`config.mk`:
```
export PLATFORM = asap7
export DESIGN_NAME = eva_ahb_arb_flat
export DESIGN_NICKNAME = d
export VERILOG_FILES = /design/src/rtl/eva_ahb_arb_if.sv /design/src/rtl/eva_ahb_arb.sv /design/src/flat_wrapper.sv
export SDC_FILE = /design/constraint.sdc
export NUM_CORES = 1
export LEC_CHECK = 0
export BUFFER_PORTS_ARGS = -buffer_cell BUFx2_ASAP7_75t_R
export CAP_MARGIN = 5
export CORE_ASPECT_RATIO = 0.5
export CORE_MARGIN = 1
export CORE_UTILIZATION = 33
export CORNER = WC
export CTS_CLUSTER_DIAMETER = 10
export CTS_CLUSTER_SIZE = 20
export DETAILED_ROUTE_END_ITERATION = 8
export PLACE_DENSITY = 0.8
export SLEW_MARGIN = 20
export SYNTH_ARGS = -nofsm -noshare
export SYNTH_HDL_FRONTEND = slang
export SYNTH_SLANG_ARGS = --single-unit
```
`constraint.sdc`:
```
# times in ps, capacitances in fF
create_clock -name hclk -period 520 [get_ports hclk]
set_clock_uncertainty 20 [all_clocks]
set_input_delay 78 -clock hclk [delete_from_list [all_inputs] [get_ports hclk]]
set_output_delay 78 -clock hclk [all_outputs]
set_load 3 [all_outputs]
```
`src/rtl/eva_ahb_arb_if.sv`:
```
// eva_ahb_arb_if: requester-side and slave-side AHB-lite signals of the arbiter.
// Per-requester fields are packed side by side; slice i of each field belongs to requester i.
interface eva_ahb_arb_if #(
    parameter int unsigned NUM_M = 2,
    parameter int unsigned AW    = 32,
    parameter int unsigned DW    = 32
);
    // Requester side
    logic [NUM_M-1:0]    m_req;
    logic [2*NUM_M-1:0]  m_htrans;
    logic [NUM_M-1:0]    m_hwrite;
    logic [3*NUM_M-1:0]  m_hsize;
    logic [AW*NUM_M-1:0] m_haddr;
    logic [DW*NUM_M-1:0] m_hwdata;
    logic [NUM_M-1:0]    m_grant;
    logic [NUM_M-1:0]    m_dsel;
    logic                m_hready;
    logic [1:0]          m_hresp;
    logic [DW-1:0]       m_hrdata;

    // Slave side
    logic [1:0]          htrans;
    logic                hwrite;
    logic [2:0]          hsize;
    logic [AW-1:0]       haddr;
    logic [DW-1:0]       hwdata;
    logic                hready_in;
    logic [1:0]          hresp_in;
    logic [DW-1:0]       hrdata_in;

    logic [15:0]         arb_cnt;

    // Arbiter view
    modport slave (
        input  m_req, m_htrans, m_hwrite, m_hsize, m_haddr, m_hwdata,
        input  hready_in, hresp_in, hrdata_in,
        output m_grant, m_dsel, m_hready, m_hresp, m_hrdata,
        output htrans, hwrite, hsize, haddr, hwdata, arb_cnt
    );

    // Environment view: requesters plus the downstream slave
    modport master (
        output m_req, m_htrans, m_hwrite, m_hsize, m_haddr, m_hwdata,
        output hready_in, hresp_in, hrdata_in,
        input  m_grant, m_dsel, m_hready, m_hresp, m_hrdata,
        input  htrans, hwrite, hsize, haddr, hwdata, arb_cnt
    );
endinterface

```
`src/rtl/eva_ahb_arb.sv`:
```
// eva_ahb_arb: round-robin AHB-lite arbiter sharing one master port among NUM_M requesters.
// Address phase follows the registered grant; hwdata follows the separately tracked
// data-phase owner so a handover costs no dead cycle.
module eva_ahb_arb #(
    parameter int unsigned NUM_M = 2,
    parameter int unsigned AW    = 32,
    parameter int unsigned DW    = 32
) (
    input  logic         hclk,
    input  logic         rst_n,
    eva_ahb_arb_if.slave bus
);
    localparam int unsigned IW          = (NUM_M > 1) ? $clog2(NUM_M) : 1;
    localparam logic [1:0]  HTRANS_IDLE = 2'b00;

    logic [NUM_M-1:0] r_grant;
    logic [NUM_M-1:0] r_dsel;
    logic [IW-1:0]    r_last;
    logic [15:0]      r_arb_cnt;

    logic [1:0]       w_htrans;
    logic             w_hwrite;
    logic [2:0]       w_hsize;
    logic [AW-1:0]    w_haddr;
    logic [DW-1:0]    w_hwdata;
    logic             w_own_req;
    logic             w_releasable;
    logic             w_found;
    logic [IW-1:0]    w_win;
    logic [NUM_M-1:0] w_win_oh;

    // Address-phase mux and the owner's request, selected by the registered grant.
    always_comb begin
        w_htrans  = HTRANS_IDLE;
        w_hwrite  = 1'b0;
        w_hsize   = '0;
        w_haddr   = '0;
        w_own_req = 1'b0;
        for (int unsigned i = 0; i < NUM_M; i++) begin
            if (r_grant[i]) begin
                w_htrans  = bus.m_htrans[2*i +: 2];
                w_hwrite  = bus.m_hwrite[i];
                w_hsize   = bus.m_hsize[3*i +: 3];
                w_haddr   = bus.m_haddr[AW*i +: AW];
                w_own_req = bus.m_req[i];
            end
        end
    end

    // Data-phase mux, selected by the data-phase owner.
    always_comb begin
        w_hwdata = '0;
        for (int unsigned i = 0; i < NUM_M; i++) begin
            if (r_dsel[i]) begin
                w_hwdata = bus.m_hwdata[DW*i +: DW];
            end
        end
    end

    // An owner mid-transfer (NONSEQ/SEQ/BUSY with request held) keeps the bus.
    assign w_releasable = (r_grant == '0) || (w_htrans == HTRANS_IDLE) || !w_own_req;

    // Circular search from last+1: first scan above last, then wrap to 0..last.
    always_comb begin
        w_found  = 1'b0;
        w_win    = r_last;
        w_win_oh = '0;
        for (int unsigned i = 0; i < NUM_M; i++) begin
            if (!w_found && bus.m_req[i] && (i > 32'(r_last))) begin
                w_found     = 1'b1;
                w_win       = IW'(i);
                w_win_oh[i] = 1'b1;
            end
        end
        for (int unsigned i = 0; i < NUM_M; i++) begin
            if (!w_found && bus.m_req[i] && (i <= 32'(r_last))) begin
                w_found     = 1'b1;
                w_win       = IW'(i);
                w_win_oh[i] = 1'b1;
            end
        end
    end

    // Grant, data-phase owner and change counter; all frozen while the slave stalls.
    always_ff @(posedge hclk) begin
        if (!rst_n) begin
            r_grant   <= '0;
            r_dsel    <= '0;
            r_last    <= IW'(NUM_M - 1);
            r_arb_cnt <= '0;
        end else if (bus.hready_in) begin
            r_dsel <= w_htrans[1] ? r_grant : '0;
            if (w_releasable) begin
                if (!w_found) begin
                    r_grant <= '0;
                end else if (w_win_oh != r_grant) begin
                    r_grant   <= w_win_oh;
                    r_last    <= w_win;
                    r_arb_cnt <= r_arb_cnt + 16'd1;
                end
            end
        end
    end

    assign bus.m_grant  = r_grant;
    assign bus.m_dsel   = r_dsel;
    assign bus.m_hready = bus.hready_in;
    assign bus.m_hresp  = bus.hresp_in;
    assign bus.m_hrdata = bus.hrdata_in;
    assign bus.htrans   = w_htrans;
    assign bus.hwrite   = w_hwrite;
    assign bus.hsize    = w_hsize;
    assign bus.haddr    = w_haddr;
    assign bus.hwdata   = w_hwdata;
    assign bus.arb_cnt  = r_arb_cnt;
endmodule

```
`src/flat_wrapper.sv`:
```
// flat-port wrapper written by rule: the top's interface ports become plain ports
module eva_ahb_arb_flat 
#(
    parameter int unsigned NUM_M = 2,
    parameter int unsigned AW    = 32,
    parameter int unsigned DW    = 32
)
  (hclk, rst_n, bus_m_req, bus_m_htrans, bus_m_hwrite, bus_m_hsize, bus_m_haddr, bus_m_hwdata, bus_hready_in, bus_hresp_in, bus_hrdata_in, bus_m_grant, bus_m_dsel, bus_m_hready, bus_m_hresp, bus_m_hrdata, bus_htrans, bus_hwrite, bus_hsize, bus_haddr, bus_hwdata, bus_arb_cnt);
  eva_ahb_arb_if #(.NUM_M(NUM_M), .AW(AW), .DW(DW)) bus_i ();
  input  logic hclk;
  input  logic rst_n;
  input wire logic [$bits(bus_i.m_req)-1:0] bus_m_req;
  input wire logic [$bits(bus_i.m_htrans)-1:0] bus_m_htrans;
  input wire logic [$bits(bus_i.m_hwrite)-1:0] bus_m_hwrite;
  input wire logic [$bits(bus_i.m_hsize)-1:0] bus_m_hsize;
  input wire logic [$bits(bus_i.m_haddr)-1:0] bus_m_haddr;
  input wire logic [$bits(bus_i.m_hwdata)-1:0] bus_m_hwdata;
  input wire logic [$bits(bus_i.hready_in)-1:0] bus_hready_in;
  input wire logic [$bits(bus_i.hresp_in)-1:0] bus_hresp_in;
  input wire logic [$bits(bus_i.hrdata_in)-1:0] bus_hrdata_in;
  output wire logic [$bits(bus_i.m_grant)-1:0] bus_m_grant;
  output wire logic [$bits(bus_i.m_dsel)-1:0] bus_m_dsel;
  output wire logic [$bits(bus_i.m_hready)-1:0] bus_m_hready;
  output wire logic [$bits(bus_i.m_hresp)-1:0] bus_m_hresp;
  output wire logic [$bits(bus_i.m_hrdata)-1:0] bus_m_hrdata;
  output wire logic [$bits(bus_i.htrans)-1:0] bus_htrans;
  output wire logic [$bits(bus_i.hwrite)-1:0] bus_hwrite;
  output wire logic [$bits(bus_i.hsize)-1:0] bus_hsize;
  output wire logic [$bits(bus_i.haddr)-1:0] bus_haddr;
  output wire logic [$bits(bus_i.hwdata)-1:0] bus_hwdata;
  output wire logic [$bits(bus_i.arb_cnt)-1:0] bus_arb_cnt;
  assign bus_i.m_req = bus_m_req;
  assign bus_i.m_htrans = bus_m_htrans;
  assign bus_i.m_hwrite = bus_m_hwrite;
  assign bus_i.m_hsize = bus_m_hsize;
  assign bus_i.m_haddr = bus_m_haddr;
  assign bus_i.m_hwdata = bus_m_hwdata;
  assign bus_i.hready_in = bus_hready_in;
  assign bus_i.hresp_in = bus_hresp_in;
  assign bus_i.hrdata_in = bus_hrdata_in;
  assign bus_m_grant = bus_i.m_grant;
  assign bus_m_dsel = bus_i.m_dsel;
  assign bus_m_hready = bus_i.m_hready;
  assign bus_m_hresp = bus_i.m_hresp;
  assign bus_m_hrdata = bus_i.m_hrdata;
  assign bus_htrans = bus_i.htrans;
  assign bus_hwrite = bus_i.hwrite;
  assign bus_hsize = bus_i.hsize;
  assign bus_haddr = bus_i.haddr;
  assign bus_hwdata = bus_i.hwdata;
  assign bus_arb_cnt = bus_i.arb_cnt;
  eva_ahb_arb #(.NUM_M(NUM_M), .AW(AW), .DW(DW)) u_core (.hclk(hclk), .rst_n(rst_n), .bus(bus_i));
endmodule
```
`asap7_excerpts/config.mk`:
```
# From asap7/config.mk (excerpt)
# A value set with ?= is a default, which the design's own settings replace.
export DONT_USE_CELLS          = *x1p*_ASAP7* *xp*_ASAP7*
export DONT_USE_CELLS          += SDF* ICG*
export IO_PLACER_H             ?= M4
export IO_PLACER_V             ?= M5
export PLACE_DENSITY ?= 0.60
export MIN_ROUTING_LAYER       ?= M2
export MIN_CLK_ROUTING_LAYER   ?= M4
export MAX_ROUTING_LAYER       ?= M7
```
`asap7_excerpts/tech.lef`:
```
# From asap7/lef/asap7_tech_1x_201209.lef (excerpt)
LAYER M1
  TYPE ROUTING ;
  DIRECTION VERTICAL ;
  PITCH 0.036 ;
  WIDTH 0.018 ;
END M1
LAYER M2
  TYPE ROUTING ;
  DIRECTION HORIZONTAL ;
  WIDTH 0.018 ;
  PITCH 0.045 0.036 ;
END M2
LAYER M3
  TYPE ROUTING ;
  DIRECTION VERTICAL ;
  PITCH 0.036 ;
  WIDTH 0.018 ;
END M3
LAYER M4
  TYPE ROUTING ;
  DIRECTION HORIZONTAL ;
  PITCH 0.048 ;
  WIDTH 0.024 ;
END M4
LAYER M5
  TYPE ROUTING ;
  DIRECTION VERTICAL ;
  PITCH 0.048 ;
  WIDTH 0.024 ;
END M5
LAYER M6
  TYPE ROUTING ;
  DIRECTION HORIZONTAL ;
  PITCH 0.064 ;
  WIDTH 0.032 ;
END M6
LAYER M7
  TYPE ROUTING ;
  DIRECTION VERTICAL ;
  PITCH 0.064 ;
  WIDTH 0.032 ;
  TYPE ROUTING ;
  DIRECTION VERTICAL ;
END M7
# From asap7/lef/asap7sc7p5t_28_R_1x_220121a.lef (excerpt)
SITE asap7sc7p5t
  CLASS CORE ;
  SIZE 0.054 BY 0.270 ;
END asap7sc7p5t
```
`asap7_excerpts/setRC.tcl`:
```
# From asap7/setRC.tcl (excerpt)
# Resistance in kohm and capacitance in fF, per um of wire. Final timing uses extracted values instead.
set_layer_rc -layer M2 -resistance 4.62311E-02 -capacitance 1.84542E-01
set_layer_rc -layer M3 -resistance 3.63251E-02 -capacitance 1.53955E-01
set_layer_rc -layer M4 -resistance 2.03083E-02 -capacitance 1.89434E-01
set_layer_rc -layer M5 -resistance 1.93005E-02 -capacitance 1.71593E-01
set_layer_rc -layer M6 -resistance 1.18619E-02 -capacitance 1.76146E-01
set_layer_rc -layer M7 -resistance 1.25311E-02 -capacitance 1.47030E-01
set_wire_rc -signal -resistance 3.23151E-02 -capacitance 1.73323E-01
set_wire_rc -clock -resistance 5.13971E-02 -capacitance 1.44549E-01
```
`asap7_excerpts/cells.lib`:
```
/* Excerpt of the cell library that the flow read, with its values unchanged. Cells: for some kinds
   of gate, the type with the most instances after synthesis of run 1. Some cells of the worst setup
   path after synthesis of run 1 are included. Some of that path's arcs have their delay table, in
   full. Of an arc's conditions, only those that set its delay on the path are kept. Further tables
   are examples, with their first few index points only. Units and nominal conditions, the same in
   each file, are given once. Everything else is left out. */
/* asap7/lib/NLDM/asap7sc7p5t_AO_RVT_SS_nldm_211120.lib.gz */
library (asap7sc7p5t_AO_RVT_SS_nldm_211120) {
  delay_model : table_lookup;
  capacitive_load_unit (1,ff);
  leakage_power_unit : "1pW";
  time_unit : "1ps";
  voltage_unit : "1V";
  nom_temperature : 100;
  nom_voltage : 0.63;
  operating_conditions (PVT_0P63V_100C) {
    process : 1;
    temperature : 100;
    voltage : 0.63;
  }
  power_lut_template (power_template_7x7_x1) {
    variable_1 : input_transition_time;
    variable_2 : total_output_net_capacitance;
  }
  cell (AO22x1_ASAP7_75t_R) {
    area : 0.13122;
    leakage_power () {
      value : 1510.12;
    }
    pin (Y) {
      direction : output;
      function : "(A1 * A2) + (B1 * B2)";
      internal_power () {
        related_pin : "B2";
        when : "(!A1 * !A2 * B1)";
        rise_power (power_template_7x7_x1) {
          index_1 ("5, 10, 20");
          index_2 ("0.72, 1.44, 2.88");
          values ( \
            "0.0840457, 0.0871808, 0.0898947", \
            "0.0824583, 0.0854014, 0.0881593", \
            "0.0797047, 0.0822303, 0.0849791" \
          );
        }
      }
    }
    pin (A1) {
      direction : input;
      capacitance : 0.347415;
    }
    pin (A2) {
      direction : input;
      capacitance : 0.380679;
    }
    pin (B1) {
      direction : input;
      capacitance : 0.36981;
    }
    pin (B2) {
      direction : input;
      capacitance : 0.395381;
    }
  }
}
/* asap7/lib/NLDM/asap7sc7p5t_INVBUF_RVT_SS_nldm_220122.lib.gz */
library (asap7sc7p5t_INVBUF_RVT_SS_nldm_211120) {
  lu_table_template (delay_template_7x7_x1) {
    variable_1 : input_net_transition;
    variable_2 : total_output_net_capacitance;
  }
  cell (BUFx2_ASAP7_75t_R) {
    area : 0.0729;
    leakage_power () {
      value : 1885.9;
    }
    pin (Y) {
      direction : output;
      function : "A";
    }
    pin (A) {
      direction : input;
      capacitance : 0.5065;
    }
  }
  cell (BUFx6f_ASAP7_75t_R) {
    area : 0.1458;
    pin (Y) {
      direction : output;
      function : "A";
      timing () {
        related_pin : "A";
        timing_sense : positive_unate;
        timing_type : combinational;
        cell_fall (delay_template_7x7_x1) {
          index_1 ("5, 10, 20, 40, 80, 160, 320");
          index_2 ("2.88, 5.76, 11.52, 23.04, 46.08, 92.16, 184.32");
          values ( \
            "23.4347, 26.8166, 32.4494, 42.4492, 61.4884, 99.0754, 174.014", \
            "25.3251, 28.6431, 34.2268, 44.2316, 63.2571, 100.827, 175.808", \
            "28.8082, 32.1925, 37.8381, 47.8333, 66.8814, 104.484, 179.415", \
            "35.6888, 39.0962, 44.7122, 54.6717, 73.7153, 111.175, 186.126", \
            "45.8207, 49.4843, 55.4354, 65.6246, 84.6795, 122.125, 197.015", \
            "59.1864, 63.2342, 69.599, 80.1976, 99.4632, 136.81, 211.456", \
            "76.2117, 80.7925, 87.8708, 99.0524, 118.571, 156.154, 230.7" \
          );
        }
      }
    }
    pin (A) {
      direction : input;
      capacitance : 1.11924;
    }
  }
  cell (INVx1_ASAP7_75t_R) {
    area : 0.04374;
    leakage_power () {
      value : 707.158;
    }
    pin (Y) {
      direction : output;
      function : "!A";
    }
    pin (A) {
      direction : input;
      capacitance : 0.578766;
    }
  }
}
/* asap7/lib/NLDM/asap7sc7p5t_OA_RVT_SS_nldm_211120.lib.gz */
library (asap7sc7p5t_OA_RVT_SS_nldm_211120) {
  lu_table_template (delay_template_7x7_x1) {
    variable_1 : input_net_transition;
    variable_2 : total_output_net_capacitance;
  }
  cell (OAI21x1_ASAP7_75t_R) {
    area : 0.11664;
    pin (Y) {
      direction : output;
      function : "(!A1 * !A2) + (!B)";
      timing () {
        related_pin : "B";
        timing_sense : negative_unate;
        timing_type : combinational;
        when : "(!A1 * A2)";
        cell_rise (delay_template_7x7_x1) {
          index_1 ("5, 10, 20, 40, 80, 160, 320");
          index_2 ("0.72, 1.44, 2.88, 5.76, 11.52, 23.04, 46.08");
          values ( \
            "8.19309, 10.6471, 15.4318, 24.8415, 43.4322, 80.3532, 154.138", \
            "10.0021, 12.4443, 17.2734, 26.6699, 45.2691, 82.1106, 155.905", \
            "13.127, 16.0985, 20.9088, 30.3401, 48.9148, 85.7386, 159.617", \
            "17.3281, 21.4782, 27.9025, 37.7898, 56.5249, 93.3597, 166.807", \
            "22.5273, 28.4069, 37.5461, 51.2348, 71.7405, 108.416, 181.954", \
            "29.4795, 37.3772, 49.853, 68.9782, 97.3954, 139.059, 212.137", \
            "37.8437, 48.1842, 65.2948, 91.8773, 131.752, 189.849, 273.82" \
          );
        }
      }
    }
    pin (A1) {
      direction : input;
      capacitance : 1.02824;
    }
    pin (A2) {
      direction : input;
      capacitance : 0.874367;
    }
    pin (B) {
      direction : input;
      capacitance : 1.16756;
    }
  }
}
/* asap7/lib/NLDM/asap7sc7p5t_SEQ_RVT_SS_nldm_220123.lib */
library (asap7sc7p5t_SEQ_RVT_SS_nldm_220123) {
  power_lut_template (passive_power_template_7x1) {
    variable_1 : input_transition_time;
  }
  cell (DFFHQNx1_ASAP7_75t_R) {
    area : 0.2916;
    leakage_power () {
      value : 3148.24;
    }
    pin (QN) {
      direction : output;
      function : "IQN";
    }
    pin (CLK) {
      direction : input;
      capacitance : 0.446638;
      internal_power () {
        when : "(!D * !QN)";
        fall_power (passive_power_template_7x1) {
          index_1 ("5, 10, 20");
          values ( \
            "0.451302, 0.449199, 0.445102" \
          );
        }
      }
    }
    pin (D) {
      direction : input;
      capacitance : 0.524726;
    }
    ff (IQN,IQNN) {
      clocked_on : "CLK";
      next_state : "!D";
    }
  }
}
/* asap7/lib/NLDM/asap7sc7p5t_SIMPLE_RVT_SS_nldm_211120.lib.gz */
library (asap7sc7p5t_SIMPLE_RVT_SS_nldm_211120) {
  lu_table_template (delay_template_7x7_x1) {
    variable_1 : input_net_transition;
    variable_2 : total_output_net_capacitance;
  }
  cell (OR3x1_ASAP7_75t_R) {
    area : 0.08748;
    pin (Y) {
      direction : output;
      function : "(A) + (B) + (C)";
      timing () {
        related_pin : "C";
        timing_sense : positive_unate;
        timing_type : combinational;
        cell_fall (delay_template_7x7_x1) {
          index_1 ("5, 10, 20, 40, 80, 160, 320");
          index_2 ("0.72, 1.44, 2.88, 5.76, 11.52, 23.04, 46.08");
          values ( \
            "43.1336, 48.6578, 57.6897, 73.1781, 101.795, 157.706, 269.092", \
            "44.2832, 49.8127, 58.8612, 74.3498, 102.966, 158.86, 270.26", \
            "46.2898, 51.8108, 60.8392, 76.32, 104.954, 160.882, 272.265", \
            "49.9615, 55.4759, 64.4735, 79.9924, 108.598, 164.506, 275.89", \
            "55.8616, 61.5917, 70.8082, 86.4769, 115.17, 171.063, 282.463", \
            "63.9555, 70.0792, 79.7669, 95.8531, 124.937, 181.136, 292.48", \
            "75.9836, 82.5547, 92.858, 109.67, 139.301, 195.703, 307.468" \
          );
        }
      }
    }
    pin (A) {
      direction : input;
      capacitance : 0.549179;
    }
    pin (B) {
      direction : input;
      capacitance : 0.510903;
    }
    pin (C) {
      direction : input;
      capacitance : 0.511424;
    }
  }
}
```
Word-level counts from Yosys, hierarchy flattened. Cells that the tools add are included.

Flip-flop bits (word level): 21. Bits of input ports: 179.

$add $sub $neg: 1. Order comparisons: 2. Equality and inequality tests: 2. Mux-type cells: 23. Reduce and logical (&&, ||, !) cells: 15.

Operator list (count): 2-to-1 mux 32 bit (4); adder 16 x 1 -> 16 bit, second input constant (1); 2-to-1 mux 1 bit (12); 2-to-1 mux 2 bit (5); 2-to-1 mux 3 bit (2); AND reduction 5 bit (1); logical AND 1 bit (4); logical NOT 2 bit (2); AND reduction 4 bit (1); logical NOT 1 bit (3); AND reduction 3 bit (1); nonzero test 3 bit (1); logical OR 1 bit (2); inequality test 2 bit (1); inequality test 2 bit, second input constant (1); > comparator 1 bit, first input constant (1); less-or-equal comparator 1 bit, first input constant (1).

Longest topological paths before layout. Gate-level depths: netlist of run 1.

Word-level depth: 13. Mapped depth: 7.

Least setup slack after synthesis of run 1. OpenSTA, ideal clock, no wires.

Path kind: register to register. From: reg u_core.r_arb_cnt[1], in the netlist u_core.bus.arb_cnt[1]. To: reg u_core.r_arb_cnt[11], in the netlist u_core.bus.arb_cnt[11]. Library setup time: 30.0 ps. Data arrival time: 460.0 ps. Data required time: 470.0 ps. Setup slack: 10.0 ps. Cell stages (with the launch flop): 7. Path buffers: 1. Path through: DFFHQNx1 OR5x2 OR5x2 BUFx6f OR3x1 OR5x1 OAI21x1.

Cells in the longest elaborated chain, start to end: 1.

RTL lines: start, declared (RTL line eva_ahb_arb.sv:19) `logic [15:0] r_arb_cnt;`; start signal, assigned (RTL line eva_ahb_arb.sv:99) `r_arb_cnt <= r_arb_cnt + 16'd1;`; adder 16 x 1 -> 16 bit (RTL line eva_ahb_arb.sv:99).

No other way between the ends. A chain may end at the register's enable or synchronous reset.

Final worst setup path of run 1.
From: reg u_core.r_grant[0], in the netlist u_core.bus.m_grant[0]. To: out bus_haddr[3].

Cells in the longest elaborated chain, start to end: 2.

RTL lines: start, declared (RTL line eva_ahb_arb.sv:16) `logic [NUM_M-1:0] r_grant;`; start signal, assigned (RTL line eva_ahb_arb.sv:97) `r_grant <= w_win_oh;`; 2-to-1 mux 32 bit (2 in a row) (RTL line eva_ahb_arb.sv:40) `if (r_grant[i]) begin`; end, declared (RTL line flat_wrapper.sv:29) `output wire logic [$bits(bus_i.haddr)-1:0] bus_haddr;`.

No other way between the ends.

Use of the excerpt's cells after synthesis of run 1.
Instances and area: AO22x1 (count 69, area of all instances 9.054 sq um); BUFx2 (count 63, area of all instances 4.593 sq um); INVx1 (count 28, area of all instances 1.225 sq um); DFFHQNx1 (count 21, area of all instances 6.124 sq um); OR3x1 (count 13, area of all instances 1.137 sq um); OAI21x1 (count 3, area of all instances 0.350 sq um); BUFx6f (count 2, area of all instances 0.292 sq um); other types (22) (count 87, area of all instances 9.885 sq um); total (count 286, area of all instances 32.659 sq um).

Worst setup path after synthesis of run 1, arc by arc. OpenSTA, ideal clock, no wires.

Path kind: register to register. Launch clock arrival: 0.0 ps.

Arc by arc: DFFHQNx1 (timing arc CLK to QN, transitions rise to fall, slew at the input 0.0 ps, load 2.90 fF, cell delay 88.6 ps); OR5x2 (timing arc B to Y, transitions fall to fall, slew at the input 55.1 ps, load 3.05 fF, cell delay 97.8 ps); OR5x2 (timing arc E to Y, transitions fall to fall, slew at the input 42.3 ps, load 2.27 fF, cell delay 97.9 ps); BUFx6f (timing arc A to Y, transitions fall to fall, slew at the input 37.6 ps, load 6.86 fF, cell delay 39.4 ps); OR3x1 (timing arc C to Y, transitions fall to fall, slew at the input 19.3 ps, load 0.47 fF, cell delay 44.2 ps); OR5x1 (timing arc E to Y, transitions fall to fall, slew at the input 17.6 ps, load 1.17 fF, cell delay 77.6 ps); OAI21x1 (timing arc B to Y, transitions fall to rise, slew at the input 31.2 ps, load 0.52 fF, cell delay 14.5 ps).

Data arrival time: 460.0 ps. Data required time: 470.0 ps. Setup slack: 10.0 ps.

==> summary.md, run 1 <==
| Metric | Value |
|---|---|
| Status | completed |
| Vias in the first global route | 3731 |
| CP required | about 420 ps |
| Fillers | 514 |
| Rows | 25 |
| ANT cells | 0 |
| Final Hold Viols | 0 |
| Initial DRC count | 32 |
| PD cells | around 2700 mW/mm^2 |
| Syn_area_per_cell | 0.114 um^2 |
| Synthesis-stage register bit count | 21 |
| HP Class | in -> reg |
| Slew headroom | 54.0% |
| Register area share after synthesis | 18.8% |
| Post CTS Setup Buffer Count | 0 |
| Drt total wl | 1.13 mm |
| Top cell type's share of synthesized area | between 20% and 30% |
| Top cells by area, synth | AO22x1 28%, DFFHQNx1 19%, BUFx2 14%, AO31x2 4.3%, INVx1 3.8% |
| Setup crit end kind | output port |
| Mapped cell area | 32.7 um^2 |
| Pin count of the biggest net entering global routing | 41 |
| Min setup slack post-route | 12.6 ps |
| Share of cells above drive strength 1 | 62.0% |
| PortBufs | 235 |
| Setup TNS | 0 ps |
| Max_cap viols | 0 |
| H-tree depth | 1 |
| Fin nets | 648 |
| Setup crit start kind | flop |
| Die width | roughly 16 um |
| Root Buffer | BUFx4 |
| Simple-gate share of the synthesized area | about a fifth |
| Pre-CTS setup slack | 32.9 ps |
| Syn Nets | about 470 |
| Worst r2r src | u_core.bus.arb_cnt[3] |
| Core Box Area | 94.8 um^2 |
| CP endpoint | bus_haddr[3] |
| Initial core utilization | 34.5% |
| Routed vias/inst | 7.22 |
| FF/Latch Area | 6.12 um^2 |
| Setup CP Type | reg -> out |
| Leakage | 624 nW |
| VDD IR-drop max | 0.00129 V |
| Largest family of logic cells by synthesized area | compound AO/OA/AOI/OAI gates |
| Slew Viols, Final | 0 |
| Clock Pin Slew Worst Setup and Hold Paths | 36 ps |
| Clk sinks | 21 |
| CTS buffer count | 3 |
| Area after DPL | 46.9 um^2 |
| Post-route ant nets | 0 |
| Arrival time at the worst endpoint | 409 ps |
| Synth area leader | AO22x1 |
| Die Height | 9.03 um |
| Multi-input combinational cell area | slightly above 20 um^2 |
| Count leader, synth | AO22x1 |
| Synth Flop Type | DFFHQNx1 |
| Yosys Warn Count | 1 |
| R2R cell count | 6 |
| All-layer global routing usage | 8.84% |
| Adder-cell area share of the yosys netlist | 0% |
| First-pass GRT wire length | 1.69 mm |
| Die ar. | 145 um^2 |
| Synth cell types | 29 |
| Area Overhead vs Synth | 44.9% |
| Worst-Skew Late Latency | 76 ps |
| Reg-to-reg endpoint | u_core.bus.arb_cnt[15] |
| DRC Markers | 0 |
| Final setup violation count | 0 |
| Compound-Gate Fraction of Synth Area | a little over two fifths |
| Unrepaired setup endpoints after global routing | no |
| Via count | 3739 |
| TritonCTS clock tree | done |
| Clk buf depth | 2 |
| Routed len/inst | 2.17 um |
| Final min period | around 510 ps |
| FMAX | between 1.5 and 2 GHz |
| Grt ovf | 0 |
| Worst setup startpoint | u_core.bus.m_grant[0] |
| Crit path max fanout | 37 |
| Final instance area | 47.3 um^2 |
| Worst-Margin Slew | 147 ps |
| Final HPWL DP | ~950 um |
| Io pins | 304 |
| Final GP Congestion | about 0.59 |
| Fin crit share | 97.6% |
| Synthesized instance count | 286 |
| Initial DRT Pass Iterations | 3 |
| XOR/XNOR share of the synthesized area | 0% |
| Reg2reg setup slack | around 32 ps |
| Post-synth ARST share | 0% |
| Post-synth top cells | 69 x AO22x1, 63 x BUFx2, 28 x INVx1 |
cell usage in the layout, fill, tap and decap left out, types with 3 or more instances in the layout:
cell,n
AND3x1,3
OA211x2,10
NOR2x1,7
AND5x1,8
BUFx4,3
BUFx3,3
AO31x2,6
INVx1,28
OR3x1,13
NAND2x1,3
DFFHQNx1,21
OR2x4,4
OR4x2,3
AND2x2,12
AO21x1,11
AO22x1,69
NOR3x1,3
OAI21x1,3
BUFx2,242
cell type report:
class	count	area share, %
tap	50	3.08
sequential	21	12.9
inverter	30	2.83
clock buffer	4	0.801
multi-input combinational	169	42.7
timing repair buffer	244	37.7
timing repair:
item | in CTS | in global routing
hold buffers | 0 | 0
endpoints found under the setup margin | 0 | 1
resized for setup | 0 | 1
endpoints found under the hold margin | 0 | 0
metal layers:
layer	routed length [um]	track usage [%]
M6	17	1.48
M7	0	0
M3	449	15.7
M2	361	17.2
M5	184	7.40
M4	111	2.55
through the flow:
stage | utilization, % | std cells | hold slack [ps] | power [mW]
after floorplan | - | 286 | 86.0 | 0.0853
final | 49.9 | 518 | 40.0 | 0.126
after CTS | 49.9 | 518 | 41.5 | 0.126
after detailed placement | 49.5 | 514 | 92.3 | 0.107
after global placement | 49.5 | 514 | 90.1 | 0.106
after global routing | 49.9 | 518 | 39.9 | 0.131
critical path: stages (launching register included):
cell      delay (ps)
DFFHQNx1          84
INVx1             41
AND2x2            46
BUFx3             63
AO22x1            51
BUFx2             39
sequential cells by signal (all words and copies together), names as in the netlist:
name and count:
u_core.bus.arb_cnt 16, u_core.r_last 1, u_core.bus.m_grant 2, u_core.bus.m_dsel 2
worst min-delay path by stage:
stage | from | to | slack (ps) | cells after the start
3_3_place_gp | u_core.bus.m_dsel[0] | u_core.bus.m_dsel[0] | 90 | 2
2_1_floorplan | u_core.bus.m_dsel[0] | u_core.bus.m_dsel[0] | 86 | 2
3_5_place_dp | u_core.bus.m_dsel[0] | u_core.bus.m_dsel[0] | 92 | 2
5_1_grt | bus_hready_in | u_core.bus.m_dsel[1] | 40 | 2
6_report | bus_hready_in | u_core.bus.m_dsel[1] | 40 | 2
4_1_cts | bus_hready_in | u_core.bus.m_dsel[1] | 42 | 2
logic make-up (layout without fill, tap and decap cells):
family                 count (synthesis)  in the layout
AOI/OAI and AO/OA                    105            105
buffers and inverters                 96            278
and+or+nand+nor                       64             64
DFF                                   21             21
power by group:
part	switching [mW]	internal (mW)
Sequential	0.000860	0.0391
Combinational	0.0336	0.0312
Clock	0.0115	0.00963
Total	0.0459	0.0799
(Power assumes the default switching activity.)
==> run 2: changes to the inputs <==
--- a/config.mk
+++ b/config.mk
@@ -15,7 +15,7 @@
 export CTS_CLUSTER_SIZE = 20
 export DETAILED_ROUTE_END_ITERATION = 8
 export PLACE_DENSITY = 0.8
-export SLEW_MARGIN = 20
+export RECOVER_POWER = 50
 export SYNTH_ARGS = -nofsm -noshare
 export SYNTH_HDL_FRONTEND = slang
 export SYNTH_SLANG_ARGS = --single-unit
==> run 2 against run 1 <==
  * Core utilization about the same
  * Register-to-register slack is essentially flat
  * First-iteration DRC count did not move
  * Global-route usage unchanged
  * Hold slack did not move
  * Flip-flop and latch count unchanged
  * Via count stayed put
  * Critical path type unchanged
  * Largest power group unchanged
==> summary.md, run 2 (synthesized netlist as in run 1, its figures left out) <==
| Metric | Value |
|---|---|
| First-pass GRT wire length | ~1.7 mm |
| Reg2reg setup slack | ~32 ps |
| Total chip power | 0.126 mW |
| Worst-Skew Late Latency | about 76 ps |
| Final min period | between 500 and 600 ps |
| Routed len/inst | 2.17 um |
| Initial DRC count | 32 |
| Layout Utilization | 49.9% |
| Max_cap viols | 0 |
| Largest register FFs | 16 |
| Share of cells above drive strength 1 | 61.5% |
| H-tree depth | 1 |
| Die ar. | between 100 and 150 um^2 |
| All-layer global routing usage | 8.84% |
| PD cells | about 2700 mW/mm^2 |
| DRC Markers | 0 |
| Final HPWL DP | 947 um |
| HP Class | in -> reg |
| FMAX | 1.97 GHz |
| Die width | 16.1 um |
| Worst r2r src | u_core.bus.arb_cnt[3] |
| TritonCTS clock tree | done |
| Die Height | 9.03 um |
| Most common cell after layout, fill and taps aside | BUFx2 |
| Reg-to-reg endpoint | u_core.bus.arb_cnt[15] |
| Via count | 3739 |
| Fin Hold WS | 40.0 ps |
| Worst Hold Path EP | u_core.bus.m_dsel[1] |
| Unrepaired setup endpoints after global routing | no |
| Setup TNS | 0 ps |
| VDD IR-drop max | 0.00129 V |
| Post-route ant nets | 0 |
| Hold Crit Depth | 2 |
| Worst path max stage delay | roughly 84 ps |
| CP required | around 420 ps |
| Crit path max fanout | 37 |
| Slowest CP cell | DFFHQNx1 |
| ANT cells | 0 |
| CP Buf/Inv Count | 3 |
| Arrival time at the worst endpoint | 409 ps |
| Clock Pin Slew Worst Setup and Hold Paths | 36 ps |
| CP top delay family | buffers and inverters |
| Placed instance count | ~510 |
| Worst-Margin Slew | approximately 150 ps |
| Non-filler cells in the finished layout | between 500 and 600 |
| Setup CP Type | reg -> out |
| CTS buffer count | 3 |
| Hold path start | bus_hready_in |
| Most frequent cells in the layout | 242 x BUFx2, 69 x AO22x1, 30 x INVx1 |
| Grt ovf | 0 |
| Clk sinks | 21 |
| Drt total wl | 1.13 mm |
| Vias in the first global route | 3731 |
| Slew headroom | 54.0% |
| Final GP Congestion | between 0.5 and 0.6 |
| Core Box Area | ~95 um^2 |
| Critical path cell sequence | INVx1 -> AND2x2 -> BUFx3 -> AO22x1 -> BUFx2 |
| Root Buffer | BUFx4 |
| Clk buf depth | 2 |
| Leakage | 622 nW |
| Setup crit end kind | output port |
| Final setup violation count | 0 |
| Slew Viols, Final | 0 |
| Status | completed |
| Initial core utilization | between 30% and 40% |
| R2R cell count | 6 |
| Post CTS Setup Buffer Count | 0 |
| Fin crit share | around 98% |
| Final Hold Viols | 0 |
| Rows | 25 |
| Area Overhead vs Synth | 44.8% |
| Fin nets | roughly 650 |
| Initial DRT Pass Iterations | 3 |
| PortBufs | about 240 |
| Pin count of the biggest net entering global routing | 41 |
| Io pins | 304 |
| Routed vias/inst | between 7 and 8 |
| Setup crit start kind | flop |
-- run 2: layout make-up --
type                       instances  area (um^2)
fill                             514         47.5
multi-input combinational        169         20.2
timing repair buffer             244         17.8
sequential                        21         6.12
tap                               50         1.46
inverter                          30         1.31
clock buffer                       4        0.379
-- run 2: how the worst max path moves through the flow --
stage / from / end / slack [ps] / depth (start not counted)
2_1_floorplan: u_core.bus.arb_cnt[1] / u_core.bus.arb_cnt[11] / 10 / 6
3_3_place_gp: u_core.bus.arb_cnt[3] / u_core.bus.arb_cnt[15] / 38 / 6
3_5_place_dp: u_core.bus.arb_cnt[3] / u_core.bus.arb_cnt[15] / 33 / 6
4_1_cts: u_core.bus.m_grant[0] / bus_htrans[1] / 16 / 5
5_1_grt: u_core.bus.m_grant[0] / bus_haddr[3] / 1 / 5
6_report: u_core.bus.m_grant[0] / bus_haddr[3] / 13 / 5
-- run 2: power by group --
group	total (mW)	internal (mW)	switching, mW
sequential	0.0400	0.0391	0.000860
clock	0.0211	0.00963	0.0115
combinational	0.0654	0.0312	0.0336
total	0.126	0.0799	0.0459
-- run 2: per-layer routing --
layer,track usage (%),routed length (um)
M7,0,0
M5,7.40,184
M6,1.48,17
M4,2.55,111
M2,17.2,361
M3,15.7,449
-- run 2: worst reg2reg max path, stage by stage (launching register included) --
cell	delay, ps
DFFHQNx1	90
OR5x2	91
OR5x2	105
BUFx2	55
NOR2x1	22
AND5x1	62
AO21x1	26
-- run 2: what timing repair did --
action                                  in CTS  in global routing
resized for setup                            0                  1
hold buffers                                 0                  0
endpoints found under the setup margin       0                  1
-- run 2: per-stage QoR --
stage	area [um^2]	setup slack, ps
final	47.3	12.6
after global routing	47.3	1.18
after CTS	47.3	16.1
after detailed placement	46.9	32.9
after global placement	46.9	38.3
after floorplan	32.7	9.95
==> run 3: changes to the inputs <==
--- a/config.mk
+++ b/config.mk
@@ -14,6 +14,7 @@
 export CTS_CLUSTER_DIAMETER = 10
 export CTS_CLUSTER_SIZE = 20
 export DETAILED_ROUTE_END_ITERATION = 8
+export MAX_ROUTING_LAYER = M5
 export PLACE_DENSITY = 0.8
 export RECOVER_POWER = 50
 export SYNTH_ARGS = -nofsm -noshare
==> run 3 against run 2 <==
  * Clock power about the same
  * Via count up 1.1%
  * Sequential share of layout area about the same
  * Die area unchanged
  * Routed wire length down 1.8%
  * Critical path depth unchanged
  * Critical path type unchanged
  * Critical endpoint unchanged
  * Largest power group unchanged
==> summary.md, run 3 (synthesized netlist as in run 1, its figures left out) <==
| Metric | Value |
|---|---|
| Status | completed |
| Via count | 3781 |
| Rows | 25 |
| H-tree depth | 1 |
| Arrival time at the worst endpoint | around 400 ps |
| Initial DRC count | 92 |
| Fin nets | 648 |
| Fin crit share | 95.8% |
| FMAX | 2.01 GHz |
| Routed vias/inst | about 7.3 |
| ANT cells | 0 |
| Setup CP Type | reg -> out |
| Final setup violation count | 0 |
| Worst-Margin Slew | 145 ps |
| Io pins | between 300 and 400 |
| Root Buffer | BUFx4 |
| Most frequent cells in the layout | 243 x BUFx2, 69 x AO22x1, 30 x INVx1 |
| Worst r2r src | u_core.bus.arb_cnt[3] |
| DRC Markers | 0 |
| Hold Crit Depth | 2 |
| Drt total wl | 1.11 mm |
| Vias in the first global route | 3549 |
| Pin count of the biggest net entering global routing | 41 |
| Setup TNS | 0 ps |
| Reg-to-reg endpoint | u_core.bus.arb_cnt[15] |
| Clock Pin Slew Worst Setup and Hold Paths | 34 ps |
| PortBufs | 235 |
| Final HPWL DP | 925 um |
| Worst Hold Path EP | u_core.bus.m_dsel[1] |
| Min setup slack post-route | 22.0 ps |
| Initial core utilization | 34.5% |
| Die width | 16.1 um |
| HP Class | in -> reg |
| CTS buffer count | 3 |
| First-pass GRT wire length | 1.63 mm |
| R2R cell count | 6 |
| PD cells | 2670 mW/mm^2 |
| VDD IR-drop max | between 0.0007 and 0.0008 V |
| Fillers | 523 |
| Reg2reg setup slack | 31 ps |
| Clk sinks | 21 |
| Die ar. | between 100 and 150 um^2 |
| Worst-Skew Late Latency | 75 ps |
| CP required | 422 ps |
| Most common cell after layout, fill and taps aside | BUFx2 |
| Pre-CTS setup slack | 32.4 ps |
| Leakage | 622 nW |
| Setup crit end kind | output port |
| Post CTS Setup Buffer Count | 0 |
| Largest register FFs | 16 |
| Share of cells above drive strength 1 | between 60% and 70% |
| TritonCTS clock tree | done |
| Final GP Congestion | 0.633 |
| Unrepaired setup endpoints after global routing | no |
| All-layer global routing usage | 11.0% |
| Grt ovf | 0 |
| Clk buf depth | 2 |
| Area Overhead vs Synth | 44.9% |
| Setup crit start kind | flop |
| Slew Viols, Final | 0 |
| Final min period | roughly 500 ps |
| Hold path start | bus_hready_in |
| Die Height | roughly 9.0 um |
| Post-route ant nets | 0 |
| Core Box Area | 94.8 um^2 |
| Final Hold Viols | 0 |
| Max_cap viols | 0 |
| Routed len/inst | 2.13 um |
| Initial DRT Pass Iterations | 4 |
| Crit path max fanout | 37 |
| Slew headroom | between 50% and 60% |
run 3: cell count changes in the layout (fill, tap and decap cells not counted):
cell	before	now
BUFx2	242	243
BUFx3	3	1
BUFx4f	0	1
run 3: worst max-delay path by stage:
| stage | startpoint | slack [ps] | endpoint |
|---|---|---|---|
| 3_3_place_gp | u_core.bus.arb_cnt[3] | 38 | u_core.bus.arb_cnt[15] |
| 6_report | u_core.bus.m_grant[0] | 22 | bus_haddr[3] |
| 4_1_cts | u_core.bus.m_grant[0] | 13 | bus_htrans[1] |
| 2_1_floorplan | u_core.bus.arb_cnt[1] | 10 | u_core.bus.arb_cnt[11] |
| 5_1_grt | u_core.bus.m_grant[0] | 10 | bus_haddr[3] |
| 3_5_place_dp | u_core.bus.arb_cnt[3] | 32 | u_core.bus.arb_cnt[15] |
run 3: cell type report:
type / count / area [um^2] / share of cell area (%)
clock buffers: 4 / 0.379 / 0.801
inverters: 30 / 1.31 / 2.77
multi-input cells: 169 / 20.2 / 42.7
flip-flops and latches: 21 / 6.12 / 12.9
well taps: 50 / 1.46 / 3.08
repair buffers: 244 / 17.8 / 37.7
run 3: per-stage QoR:
stage	area (um^2)	power, mW	hold WS [ps]	utilization, %	std cells
floorplan	32.7	0.0853	86.0	-	286
global placement	46.9	0.106	90.0	49.5	514
detailed placement	46.9	0.107	89.2	49.5	514
CTS	47.3	0.126	41.2	49.9	518
global route	47.3	0.130	39.9	49.9	518
finish	47.3	0.126	41.5	49.9	518
run 3: metal layers:
layer  vias to the layer above  wire length, um  track usage, %  part of all wire, %
M1                        1388                -               -                    -
M2                        1744              350            16.8                   32
M3                         371              424            14.4                   38
M4                         278              133            3.30                   12
M5                           0              197            7.85                   18
M6                           0                0               -                    0
M7                           -                0               -                    0
run 3: report_power, final:
| group | total (mW) | switching, mW | internal [mW] |
|---|---|---|---|
| clock | 0.0210 | 0.0114 | 0.00963 |
| sequential | 0.0400 | 0.000854 | 0.0391 |
| combinational | 0.0652 | 0.0335 | 0.0312 |
| total | 0.126 | 0.0457 | 0.0799 |
run 3: repair_timing:
item                                   4_1_cts  5_1_grt
hold buffers                                 0        0
endpoints found under the hold margin        0        0
resized for setup                            0        2
setup endpoints to repair                    0        2
run 3: critical path: stages, from the launching register on:
cell,delay (ps)
DFFHQNx1,85
INVx1,41
AND2x2,47
BUFx4f,54
AO22x1,48
BUFx2,39
